### src/rtl/count_display_driver.sv
// Samples a 4-bit count and drives two multiplexed active-low 7-segment digits.
// Optional macro DISPLAY_HEX_EN selects single-digit hex mode.
module count_display_driver #(
  parameter int REFRESH_DIV   = 4,
  parameter int BLANK_LEADING = 1
) (
  input  logic       Clk,
  input  logic       nReset,
  input  logic [3:0] Count,
  input  logic       Hold,
  output logic [6:0] Seg,
  output logic [1:0] An,
  output logic       Changed,
  output logic       Wrapped
);

  localparam logic [0:0]  ST_ONES   = 1'b0;
  localparam logic [0:0]  ST_TENS   = 1'b1;
  localparam logic [15:0] PRESC_MAX = 16'(REFRESH_DIV - 1);
  localparam logic [6:0]  SEG_BLANK = 7'h7F;

  logic [3:0]  r_count;
  logic        r_changed;
  logic        r_wrapped;
  logic [15:0] r_presc;
  logic [0:0]  r_state;
  logic [6:0]  r_seg;
  logic [1:0]  r_an;

  logic        w_tick;
  logic        w_diff;
  logic        w_wrap;
  logic [6:0]  w_seg_next;
  logic [1:0]  w_an_next;

  // Active-low {g,f,e,d,c,b,a}; codes without a glyph stay dark.
  function automatic logic [6:0] f_seg(input logic [3:0] d);
    logic [6:0] p;
    p = SEG_BLANK;
    case (d)
      4'd0: p = 7'b1000000;
      4'd1: p = 7'b1111001;
      4'd2: p = 7'b0100100;
      4'd3: p = 7'b0110000;
      4'd4: p = 7'b0011001;
      4'd5: p = 7'b0010010;
      4'd6: p = 7'b0000010;
      4'd7: p = 7'b1111000;
      4'd8: p = 7'b0000000;
      4'd9: p = 7'b0010000;
`ifdef DISPLAY_HEX_EN
      4'd10: p = 7'b0001000;
      4'd11: p = 7'b0000011;
      4'd12: p = 7'b1000110;
      4'd13: p = 7'b0100001;
      4'd14: p = 7'b0000110;
      4'd15: p = 7'b0001110;
`endif
      default: p = SEG_BLANK;
    endcase
    return p;
  endfunction

  assign w_tick = (r_presc == PRESC_MAX);
  assign w_diff = (Count != r_count);
  assign w_wrap = ((r_count == 4'd15) && (Count == 4'd0)) ||
                  ((r_count == 4'd0) && (Count == 4'd15));

`ifdef DISPLAY_HEX_EN
  always_comb begin
    w_seg_next = SEG_BLANK;
    w_an_next  = 2'b11;
    if (r_state == ST_ONES) begin
      w_seg_next = f_seg(r_count);
      w_an_next  = 2'b10;
    end
  end
`else
  logic       w_tens;
  logic [3:0] w_ones;

  assign w_tens = (r_count >= 4'd10);
  assign w_ones = w_tens ? (r_count - 4'd10) : r_count;

  always_comb begin
    w_seg_next = SEG_BLANK;
    w_an_next  = 2'b11;
    if (r_state == ST_ONES) begin
      w_seg_next = f_seg(w_ones);
      w_an_next  = 2'b10;
    end else if (w_tens || (BLANK_LEADING == 0)) begin
      w_seg_next = f_seg({3'b000, w_tens});
      w_an_next  = 2'b01;
    end
  end
`endif

  always_ff @(posedge Clk or negedge nReset) begin
    if (!nReset) begin
      r_count   <= 4'd0;
      r_changed <= 1'b0;
      r_wrapped <= 1'b0;
    end else begin
      if (!Hold) begin
        r_count <= Count;
      end
      r_changed <= !Hold && w_diff;
      r_wrapped <= !Hold && w_wrap;
    end
  end

  // Output register lags state/sample by one edge, so a new sample shows on the following update.
  always_ff @(posedge Clk or negedge nReset) begin
    if (!nReset) begin
      r_presc <= 16'd0;
      r_state <= ST_ONES;
      r_seg   <= SEG_BLANK;
      r_an    <= 2'b11;
    end else begin
      r_presc <= w_tick ? 16'd0 : (r_presc + 16'd1);
      if (w_tick) begin
        r_state <= (r_state == ST_ONES) ? ST_TENS : ST_ONES;
      end
      r_seg <= w_seg_next;
      r_an  <= w_an_next;
    end
  end

  assign Seg     = r_seg;
  assign An      = r_an;
  assign Changed = r_changed;
  assign Wrapped = r_wrapped;

endmodule

### config.mk
export PLATFORM = asap7
export DESIGN_NAME = count_display_driver
export DESIGN_NICKNAME = d
export VERILOG_FILES = /design/src/rtl/count_display_driver.sv
export SDC_FILE = /design/constraint.sdc
export NUM_CORES = 1
export LEC_CHECK = 0
export BUFFER_PORTS_ARGS = -buffer_cell BUFx2_ASAP7_75t_R
export CAP_MARGIN = 20
export CORE_MARGIN = 0.5
export CORE_UTILIZATION = 40
export CORNER = TC
export DETAILED_ROUTE_END_ITERATION = 6
export PLACE_DENSITY = 0.59
export SLEW_MARGIN = 20
export SYNTH_ARGS = -nofsm -noshare
export SYNTH_HDL_FRONTEND = slang
export SYNTH_SLANG_ARGS = --single-unit
### constraint.sdc
# times in ps, capacitances in fF
create_clock -name Clk -period 350 [get_ports Clk]
set_input_delay 35 -clock Clk [delete_from_list [all_inputs] [get_ports Clk]]
set_output_delay 35 -clock Clk [all_outputs]
set_load 10 [all_outputs]
After elaboration in Yosys (flattened, before gate mapping)
Memories as Yosys holds them, arrays and structs flattened.
Cells that the tools add are included.
Cells by class
  add/sub/neg operators: 2
  muxes and demuxes: 7
  equality and inequality tests: 4
  $lt $le $gt $ge: 1
  reduce and logical (&&, ||, !) cells: 8
Operators by type and width (number)
  $add A16 B1 Y16 const B: 1
  $eq A16 B2 Y1 const B: 1
  $mux W16: 1
  $eq A4 B4 Y1 const B: 2
  $logic_not A4 Y1: 2
  $mux W7: 1
  $ge A4 B4 Y1 const B: 1
  $logic_and A1 B1 Y1: 4
  $mux W2: 2
  $mux W4: 1
  $ne A4 B4 Y1: 1
  $sub A4 B4 Y4 const B: 1
  $mux W3: 1
  $logic_not A1 Y1: 1
  $logic_or A1 B1 Y1: 1
  $mux W1: 1
Storage, ports and cells
  memories kept: 1
  input bits: 7
  output and inout bits: 11
  memory bits (read-only): 112
  register bits after elaboration: 32
Memories
  (name not given): depth 16, bits a word 7, read ports 1, clocked after memory_dff 0, wr ports 0, line 40  | case (d)

Depth between registers and ports, before layout
Gate-level depths: netlist (run 1).
  depth after elaboration: 4
  depth in mapped cells: 5
  gate-level depth less buffers: 4

Worst setup path before layout (run 1)
No wires, ideal clock.
  kind: register -> register
  start: register r_presc[0]
  end: register r_presc[15]
  clock period less this slack: 269.6 ps
  setup slack: 80.4 ps
  stages on the path, launching flop included: 6
  library setup time: 18.9 ps
  arrival time: 250.8 ps
  cells stage by stage: DFFASRHQNx1 -> OR4x1 -> BUFx6f -> OR3x1 -> OR4x1 -> XOR2x2
Between the ends
  word-level cells in the longest chain between the ends: 2
RTL lines
  start, declared: line 25  | logic [15:0] r_presc;
  start signal, assigned: line 120  | r_presc <= w_tick ? 16'd0 : (r_presc + 16'd1);
  $add A16 B1 Y16 or $eq A16 B2 Y1 (tied branches): line 120, 64
  $mux W16 *: line 120
Every way passes the cells marked *; elsewhere a longest branch is shown, timed or not.
A chain may end at the register's enable or synchronous reset.

Worst setup path after layout (run 1)
Same ends and word-level chain as after synthesis.

==> reports/qor.yml, run 1 <==
wl_um: 341
cts.hold.buffers_added: 1
start_kind: "flip-flop"
cts_root_buf: "BUFx2"
pwr-share-clk_pct: 33.4
timing.final.ws_setup_ps: 61.9
htreeDepth: 2
hold_path_class: "in2async"
criticalPathCategory: "reg2reg"
drv_slew: 0
post-route-period-util_pct: 82.3
dp_cells: 235
ys_warn_count: 1
seq_power_share_pct: 42.7
clkLatencyLatePin_ps: 50
grt_start_max_net_pins: 33
drc: 0
path_clk_slew_ps: 28
grt_pass1_vias: 1313
cts_tree: "done"
finalNonFillerCells: 244
overflow: 0
cts_setup_buffers: 0
areaGrowthSynthToFinish_pct: 19.6
rsz0062_at_grt: "false"
cts_resized: 0
first_pass_iters: 2
die_w_um: 8.51
syn_inst: 139
hold_viol_final: 0
die_h_um: 8.51
clock.fmax_ghz: 3.47
gp_congestion: 0.548
die-area_um2: 72.4
outcome: "finished, final reports clean"
p_leak_nw: 17.6
crit_required_ps: 385
syn_avg_cell_area_um2: 0.162
pwr-share-comb_pct: 23.9
synth_seq_cells: 32
final.setup_skew_ps: 4.65
start_util_pct: 41.5
cts_num_sinks: 32
tightestPinTransition_ps: 149
p_sw_share_pct: 35.8
period_minus_slack_ps: 288
synth_cell_types: 25
final_cell_mix: "DFFASRHQNx1 (32), TIEHIx1 (32), BUFx2 (25)"
via_count: 1381
ir_worst_vdd_uv: 1670
final_area_um2: 27.0
post_drt_wl_per_cell_um: 1.40
vias_per_cell: 5.66
rows: 27
end_kind: "flip-flop"
io_buffers: 17
drive_above_1_share_pct: 33.2
dpl_cell_area_um2: 26.2
grt_usage_pct: 6.62
syn-cell-area_um2: 22.6
pre_cts_slack_ps: 65.6
critPathMaxFanout: 7
io_pins: 18
finalSetupViolCount: 0
numCtsBuffers: 5
synth.yosys.seq_area_share_pct: 53.7
whs_ps: 6.01
ant_nets: 0
cts_max_path_buffers: 2
diodes: 0
drv_cap: 0
powerDensity_nw_per_um2: 7060
dp_hpwl_um: 256
slew_headroom_pct: 53.3
drt-initial-drc-count: 7
power.switching_uw: 68.1
crit_arrival_ps: 323
grt_pass1_wl_um: 574
p_int_uw: 122
nets: 196
tns_ps: 0
design.core.area_um2: 54.3
-- cells by family (layout without fill, tap and decap cells) --
| logic type | count (synthesis) | in the layout | synth area share (%) |
|---|---|---|---|
| buffers and inverters | 25 | 45 | 5.94 |
| AND/OR/NAND/NOR | 40 | 40 | 16.5 |
| AO/OA/AOI/OAI | 21 | 21 | 9.50 |
| flip-flops | 32 | 32 | 53.7 |
| XOR/XNOR | 19 | 19 | 13.5 |
| other | 1 | 32 | 0.194 |
| adder cells (fa/ha/maj) | 1 | 1 | 0.581 |
-- cells in the mapped netlist, drive strengths merged --
master      n  share of area [%]
AND4        4                1.8
XOR2       13                9.2
AO21       11                4.3
NAND2       1               0.39
TIEHI       1               0.19
OA211       2                1.0
INV        19                3.7
BUF         6                2.3
AND3        1               0.39
XNOR2       6                4.3
AOI21       1               0.52
OR2         3                1.2
DFFASRHQN  32                 54
AO32        1               0.52
OR4         6                2.7
OR5         1               0.52
OAI21       4                2.1
OR3         7                2.7
AND5        2                1.0
AND2       11                4.3
AO221       1               0.65
MAJ         1               0.58
OA21        1               0.45
NOR2        4                1.6
-- through the flow --
| stage | power [mW] | util (%) |
|---|---|---|
| floorplan | 0.119 | - |
| finish | 0.191 | 49.7 |
| global route | 0.197 | 49.7 |
| global placement | 0.129 | 48.3 |
| detailed placement | 0.129 | 48.3 |
| CTS | 0.192 | 49.7 |
-- routing by layer --
layer	vias to the layer above	global-route usage [%]	wire length (µm)
M7	-	0	0
M6	0	0	0
M5	0	3.12	14
M4	16	1.73	15
M3	48	14.1	186
M2	794	13.3	126
M1	523	-	-
-- path summary, 6_finish.rpt --
path	from	end	slack (ps)	cells after the start
hold reg to reg	r_presc[0]$_DFF_PN0_	r_presc[0]$_DFF_PN0_	61	0
min in group Clk	Count[0]	r_count[0]$_DFFE_PN0N_	7	2
setup reg to reg	r_presc[0]$_DFF_PN0_	r_presc[15]$_DFF_PN0_	62	4
setup / recovery	r_presc[0]$_DFF_PN0_	r_presc[15]$_DFF_PN0_	62	4
max in group asynchronous	nReset	Seg[3]$_DFF_PN1_	270	1
hold / removal	nReset	r_presc[9]$_DFF_PN0_	6	1
-- flip-flops by register name, indices dropped and copies added, names as in the netlist --
name and count:
An 2, Changed 1, Seg 7, Wrapped 1
r_count 4, r_presc 16, r_state 1
-- critical path, cell delays in order (launching register included) --
cell	delay (ps)
DFFASRHQNx1	80
OR4x1	66
OR3x1	49
OR4x1	43
XOR2x2	35
-- area by class of cell --
class,instances,area (µm²)
inverter,19,0.831
timing repair buffer,18,1.31
tap,54,1.57
fill,277,27.3
multi-input combinational,81,9.05
sequential,32,12.1
clock buffer,8,0.685
tie,32,1.40
-- power by group through the flow --
stage	logic [mW]	clock network, mW	registers (mW)
floorplan	0.0392	0	0.0800
global placement	0.0453	0	0.0836
detailed placement	0.0455	0	0.0837
CTS	0.0457	0.0648	0.0813
global route	0.0474	0.0675	0.0817
finish	0.0456	0.0637	0.0813
(Power assumes the default switching activity.)
==> inputs of run 2 (changes only) <==
==> constraint.sdc (replaced) <==
# times in ps, capacitances in fF
create_clock -name Clk -period 290 [get_ports Clk]
set_input_delay 29 -clock Clk [delete_from_list [all_inputs] [get_ports Clk]]
set_output_delay 29 -clock Clk [all_outputs]
set_load 10 [all_outputs]
==> reports/qor.yml, run 2 (synthesized netlist as in run 1, its figures left out) <==
outcome: "finished, final reports clean"
largest_register_ffs: 16
grt_pass1_wl_um: 602
p_int_uw: 148
r2r_start: "r_presc[5]$_DFF_PN0_"
top_register: "r_presc"
die-area_um2: 72.4
crit_required_ps: 325
cts_tree: "done"
diodes: 0
ir_worst_vdd_uv: 1950
min_path_cells: 3
dpl_cell_area_um2: 26.8
die_h_um: 8.51
nets: 207
cts_num_sinks: 32
cts_root_buf: "BUFx2"
cts_setup_buffers: 0
period_minus_slack_ps: 275
rows: 27
power.switching_uw: 88.5
startpoint: "r_presc[5]$_DFF_PN0_"
ant_nets: 0
slew_headroom_pct: 51.7
clkLatencyLatePin_ps: 51
hold_viol_final: 0
pre_cts_slack_ps: 25.1
seq_power_share_pct: 41.2
wl_um: 357
numCtsBuffers: 5
drv_slew: 0
hold_path_class: "in2reg"
p_sw_share_pct: 37.4
clock.fmax_ghz: 3.64
r2r_cells: 4
timing.final.ws_setup_ps: 15.3
p_leak_nw: 19.2
areaGrowthSynthToFinish_pct: 23.7
final.setup_skew_ps: 5.06
cts_resized: 0
final_area_um2: 27.9
start_util_pct: 41.5
tightestPinTransition_ps: 155
pwr-share-clk_pct: 34.6
die_w_um: 8.51
hold_path_startpoint: "Hold"
first_pass_iters: 4
htreeDepth: 2
start_kind: "flip-flop"
design.core.area_um2: 54.3
whs_ps: 2.36
grt_pass1_vias: 1325
criticalPathCategory: "reg2reg"
drt-initial-drc-count: 17
rsz0062_at_grt: "false"
gp_congestion: 0.514
dp_hpwl_um: 266
powerDensity_nw_per_um2: 8480
post-route-period-util_pct: 94.7
overflow: 0
finalNonFillerCells: 255
critPathMaxFanout: 4
crit_arrival_ps: 310
dp_cells: 241
drive_above_1_share_pct: 36.8
vias_per_cell: 5.47
drc: 0
via_count: 1394
finalPower_uw: 237
tns_ps: 0
finalSetupViolCount: 0
final_cell_mix: "DFFASRHQNx1 (32), TIEHIx1 (32), BUFx2 (28)"
utilization_pct: 51.4
end_kind: "flip-flop"
pwr-share-comb_pct: 24.2
io_buffers: 17
cts_max_path_buffers: 2
grt_usage_pct: 6.98
io_pins: 18
drv_cap: 0
fillerInstances: 290
post_drt_wl_per_cell_um: 1.40
grt_start_max_net_pins: 33
path_clk_slew_ps: 34
run 2: path summary, 6_finish.rpt:
check                                              to  slack [ps]
min in group asynchronous        r_presc[4]$_DFF_PN0_          14
worst max-delay path            r_presc[15]$_DFF_PN0_          15
worst min register to register   r_presc[0]$_DFF_PN0_          70
worst min-delay path                Wrapped$_DFF_PN0_           2
worst max register to register  r_presc[15]$_DFF_PN0_          15
max in group asynchronous            Seg[1]$_DFF_PN1_         200
run 2: power by group through the flow:
| stage | clock network [mW] | logic [mW] | registers (mW) |
|---|---|---|---|
| after global routing | 0.0864 | 0.0596 | 0.0979 |
| after global placement | 0 | 0.0558 | 0.100 |
| final | 0.0820 | 0.0572 | 0.0975 |
| after floorplan | 0 | 0.0474 | 0.0966 |
| after CTS | 0.0831 | 0.0574 | 0.0976 |
| after detailed placement | 0 | 0.0561 | 0.101 |
run 2: layout make-up:
cell class / instances / area [µm²] / share of cell area [%]
clock buffers: 6 / 0.569 / 2.04
clock inverters: 2 / 0.160 / 0.574
inverters: 19 / 0.831 / 2.98
multi-input cells: 81 / 9.05 / 32.4
flip-flops and latches: 32 / 12.1 / 43.4
well taps: 54 / 1.57 / 5.64
tie cells: 32 / 1.40 / 5.01
repair buffers: 29 / 2.20 / 7.89
run 2: layer usage:
| layer | wire length (µm) | vias to the layer above | share of wire (%) | track usage [%] |
|---|---|---|---|---|
| M1 | - | 545 | - | - |
| M2 | 133 | 790 | 37 | 13.9 |
| M3 | 193 | 45 | 54 | 14.9 |
| M4 | 14 | 14 | 3.9 | 2.09 |
| M5 | 16 | 0 | 4.5 | 3.06 |
| M6 | 0 | 0 | 0 | 0 |
| M7 | 0 | - | 0 | 0 |
run 2: worst max-delay path, stage by stage, from the launching register on:
cell and delay [ps]:
DFFASRHQNx1 79, OR4x1 54, OR3x1 45, OR4x1 44, XOR2x2 35
run 2: repair_timing:
item                       CTS  global route
setup endpoints to repair    0             0
hold buffers                 6             0
hold endpoints to repair     6             0
==> inputs of run 3 (changes only) <==
--- a/config.mk
+++ b/config.mk
@@ -5,13 +5,14 @@
 export SDC_FILE = /design/constraint.sdc
 export NUM_CORES = 1
 export LEC_CHECK = 0
+export ABC_AREA = 1
 export BUFFER_PORTS_ARGS = -buffer_cell BUFx2_ASAP7_75t_R
 export CAP_MARGIN = 20
 export CORE_MARGIN = 0.5
 export CORE_UTILIZATION = 40
 export CORNER = TC
 export DETAILED_ROUTE_END_ITERATION = 6
-export PLACE_DENSITY = 0.59
+export PLACE_DENSITY = 0.58
 export SLEW_MARGIN = 20
 export SYNTH_ARGS = -nofsm -noshare
 export SYNTH_HDL_FRONTEND = slang
==> reports/qor.yml, run 3 <==
outcome: "finished, final reports clean"
die_w_um: 9.22
dp_hpwl_um: 271
synth_ff_type: "DFFASRHQNx1"
critical_path_buf_inv_count: 1
grt_start_max_net_pins: 33
final_cell_mix: "DFFASRHQNx1 (32), TIEHIx1 (32), INVx1 (31)"
pwr-share-comb_pct: 24.7
hold_viol_final: 0
ir_worst_vdd_uv: 2040
die-area_um2: 85.0
largest_register_ffs: 16
fillerInstances: 375
multi_input_area_um2: 12.7
synth_top_cell_by_area: "DFFASRHQNx1"
grt_usage_pct: 5.80
start_util_pct: 40.9
nets: 254
vias_per_cell: 5.22
synth_seq_cells: 32
wl_um: 358
clock.fmax_ghz: 4.08
drv_cap: 0
io_buffers: 17
p_leak_nw: 20.9
grt_pass1_wl_um: 635
p_sw_share_pct: 36.7
drc: 0
first_pass_iters: 2
power.switching_uw: 88.6
top_register: "r_presc"
cts_tree: "done"
syn_avg_cell_area_um2: 0.141
rsz0062_at_grt: "false"
syn-cell-area_um2: 27.0
criticalPathCategory: "reg2reg"
tns_ps: 0
async_flop_share_pct: 100
synthXorXnorAreaFrac_pct: 5.98
final.setup_skew_ps: 4.35
syn_inst: 192
synth.most_common_cell: "DFFASRHQNx1"
pwr-share-clk_pct: 34.2
whs_ps: 1.06
clkLatencyLatePin_ps: 50
yosys.area_share.simple_pct: 31.0
cts_setup_buffers: 0
post-route-period-util_pct: 84.5
drt-initial-drc-count: 16
areaGrowthSynthToFinish_pct: 18.0
synth_top_area_share_pct: 44.9
via_count: 1603
seq_power_share_pct: 41.1
io_pins: 18
rows: 30
period_minus_slack_ps: 245
cts_root_buf: "BUFx2"
critPathMaxFanout: 7
overflow: 0
finalSetupViolCount: 0
crit_slowest_cell: "DFFASRHQNx1"
drv_slew: 0
synth_comb_area_leader: "simple AND/OR/NAND/NOR gates"
post_drt_wl_per_cell_um: 1.17
synth-compound-area-share_pct: 9.92
synth.yosys.seq_area_share_pct: 44.9
drive_above_1_share_pct: 27.9
ant_nets: 0
die_h_um: 9.22
grt_pass1_vias: 1491
start_kind: "flip-flop"
design.core.area_um2: 66.0
cts_max_path_buffers: 2
synth_fa_ha_area_share_pct: 0
hold_path_class: "in2async"
path_clk_slew_ps: 29
cp_top_family: "flip-flops"
end_kind: "flip-flop"
cts_num_sinks: 32
gp_congestion: 0.486
yosys-top-cells-count: "DFFASRHQNx1 (32), INVx1 (31), NAND2x1 (25), NOR2x1 (25)"
crit_chain: "NAND2x2, INVx1, AOI21x1, NOR2x1, AND2x2, NOR2x2"
cpPeakStageDelay_ps: 96
diodes: 0
synthTopCellsByArea: "DFFASRHQNx1 (45%), NAND2x1 (8.1%), NOR2x1 (8.1%)"
crit_required_ps: 323
numCtsBuffers: 5
p_int_uw: 153
ys_warn_count: 1
regArea_um2: 12.1
htreeDepth: 2
crit_arrival_ps: 278
tightestPinTransition_ps: 158
synth_cell_types: 26
powerDensity_nw_per_um2: 7560
cts_resized: 0
slew_headroom_pct: 50.7
run 3: cell types whose count changed after synthesis, moves of 6 or more:
cell / previous run / this run
AO21x1: 11 / 5
XNOR2x2: 6 / 0
NOR2x1: 4 / 25
INVx1: 19 / 31
NAND2x1: 1 / 25
AOI21x1: 1 / 9
run 3: metal layers:
| layer | vias to the layer above | routed length (µm) | track usage [%] | part of all wire [%] |
|---|---|---|---|---|
| M1 | 652 | - | - | - |
| M2 | 889 | 156 | 13.6 | 44 |
| M3 | 49 | 173 | 10.9 | 48 |
| M4 | 13 | 17 | 1.72 | 4.7 |
| M5 | 0 | 9 | 2.24 | 2.5 |
| M6 | 0 | 0 | 0 | 0 |
| M7 | - | 0 | 0 | 0 |
run 3: cell families after synthesis:
family                    Yosys count
and+or+nand+nor                    85
xor gates and xnor gates           10
buffers and inverters              39
AOI/OAI and AO/OA                  25
other                               1
DFF                                32
run 3: path summary, 6_finish.rpt:
path	from	endpoint	slack, ps	cells past startpoint
max in group asynchronous	nReset	Seg[0]$_DFF_PN1_	214	1
hold / removal	nReset	r_count[0]$_DFFE_PN0N_	1	1
setup / recovery	r_count[1]$_DFFE_PN0N_	Seg[5]$_DFF_PN1_	45	6
hold reg to reg	r_presc[0]$_DFF_PN0_	r_presc[0]$_DFF_PN0_	58	0
min in group Clk	Hold	Wrapped$_DFF_PN0_	15	3
setup reg to reg	r_count[1]$_DFFE_PN0N_	Seg[5]$_DFF_PN1_	45	6
run 3: what timing repair did:
item                                    in CTS  in global routing
endpoints found under the hold margin        6                  0
endpoints found under the setup margin       0                  0
hold buffers                                 5                  0
run 3: worst register-to-register path, stage delays in order (launching register included):
cell,delay [ps]
DFFASRHQNx1,96
NAND2x2,30
INVx1,18
AOI21x1,26
NOR2x1,21
AND2x2,27
NOR2x2,10
run 3: cell type report:
cell class,instances,area share (%)
multi-input combinational,120,39.7
sequential,32,38.0
tap,60,5.48
inverter,34,5.12
timing repair buffer,22,5.03
tie,32,4.39
clock buffer,7,2.24
run 3: per-stage QoR:
step	worst slack (ps)	instance area (µm²)	instances	total power, mW	utilization, %
finish	45.0	31.9	307	0.241	48.3
detailed placement	50.4	30.8	295	0.161	46.7
global route	35.5	31.9	307	0.250	48.3
floorplan	75.8	28.4	223	0.151	-
CTS	43.9	31.9	307	0.244	48.3
global placement	54.7	30.8	295	0.161	46.7
run 3: power groups by stage:
stage | clock network [mW] | registers [mW] | logic (mW)
final | 0.0824 | 0.0991 | 0.0596
after global routing | 0.0884 | 0.0995 | 0.0623
after CTS | 0.0853 | 0.0992 | 0.0599
after detailed placement | 0 | 0.102 | 0.0588
after global placement | 0 | 0.102 | 0.0586
after floorplan | 0 | 0.0989 | 0.0523
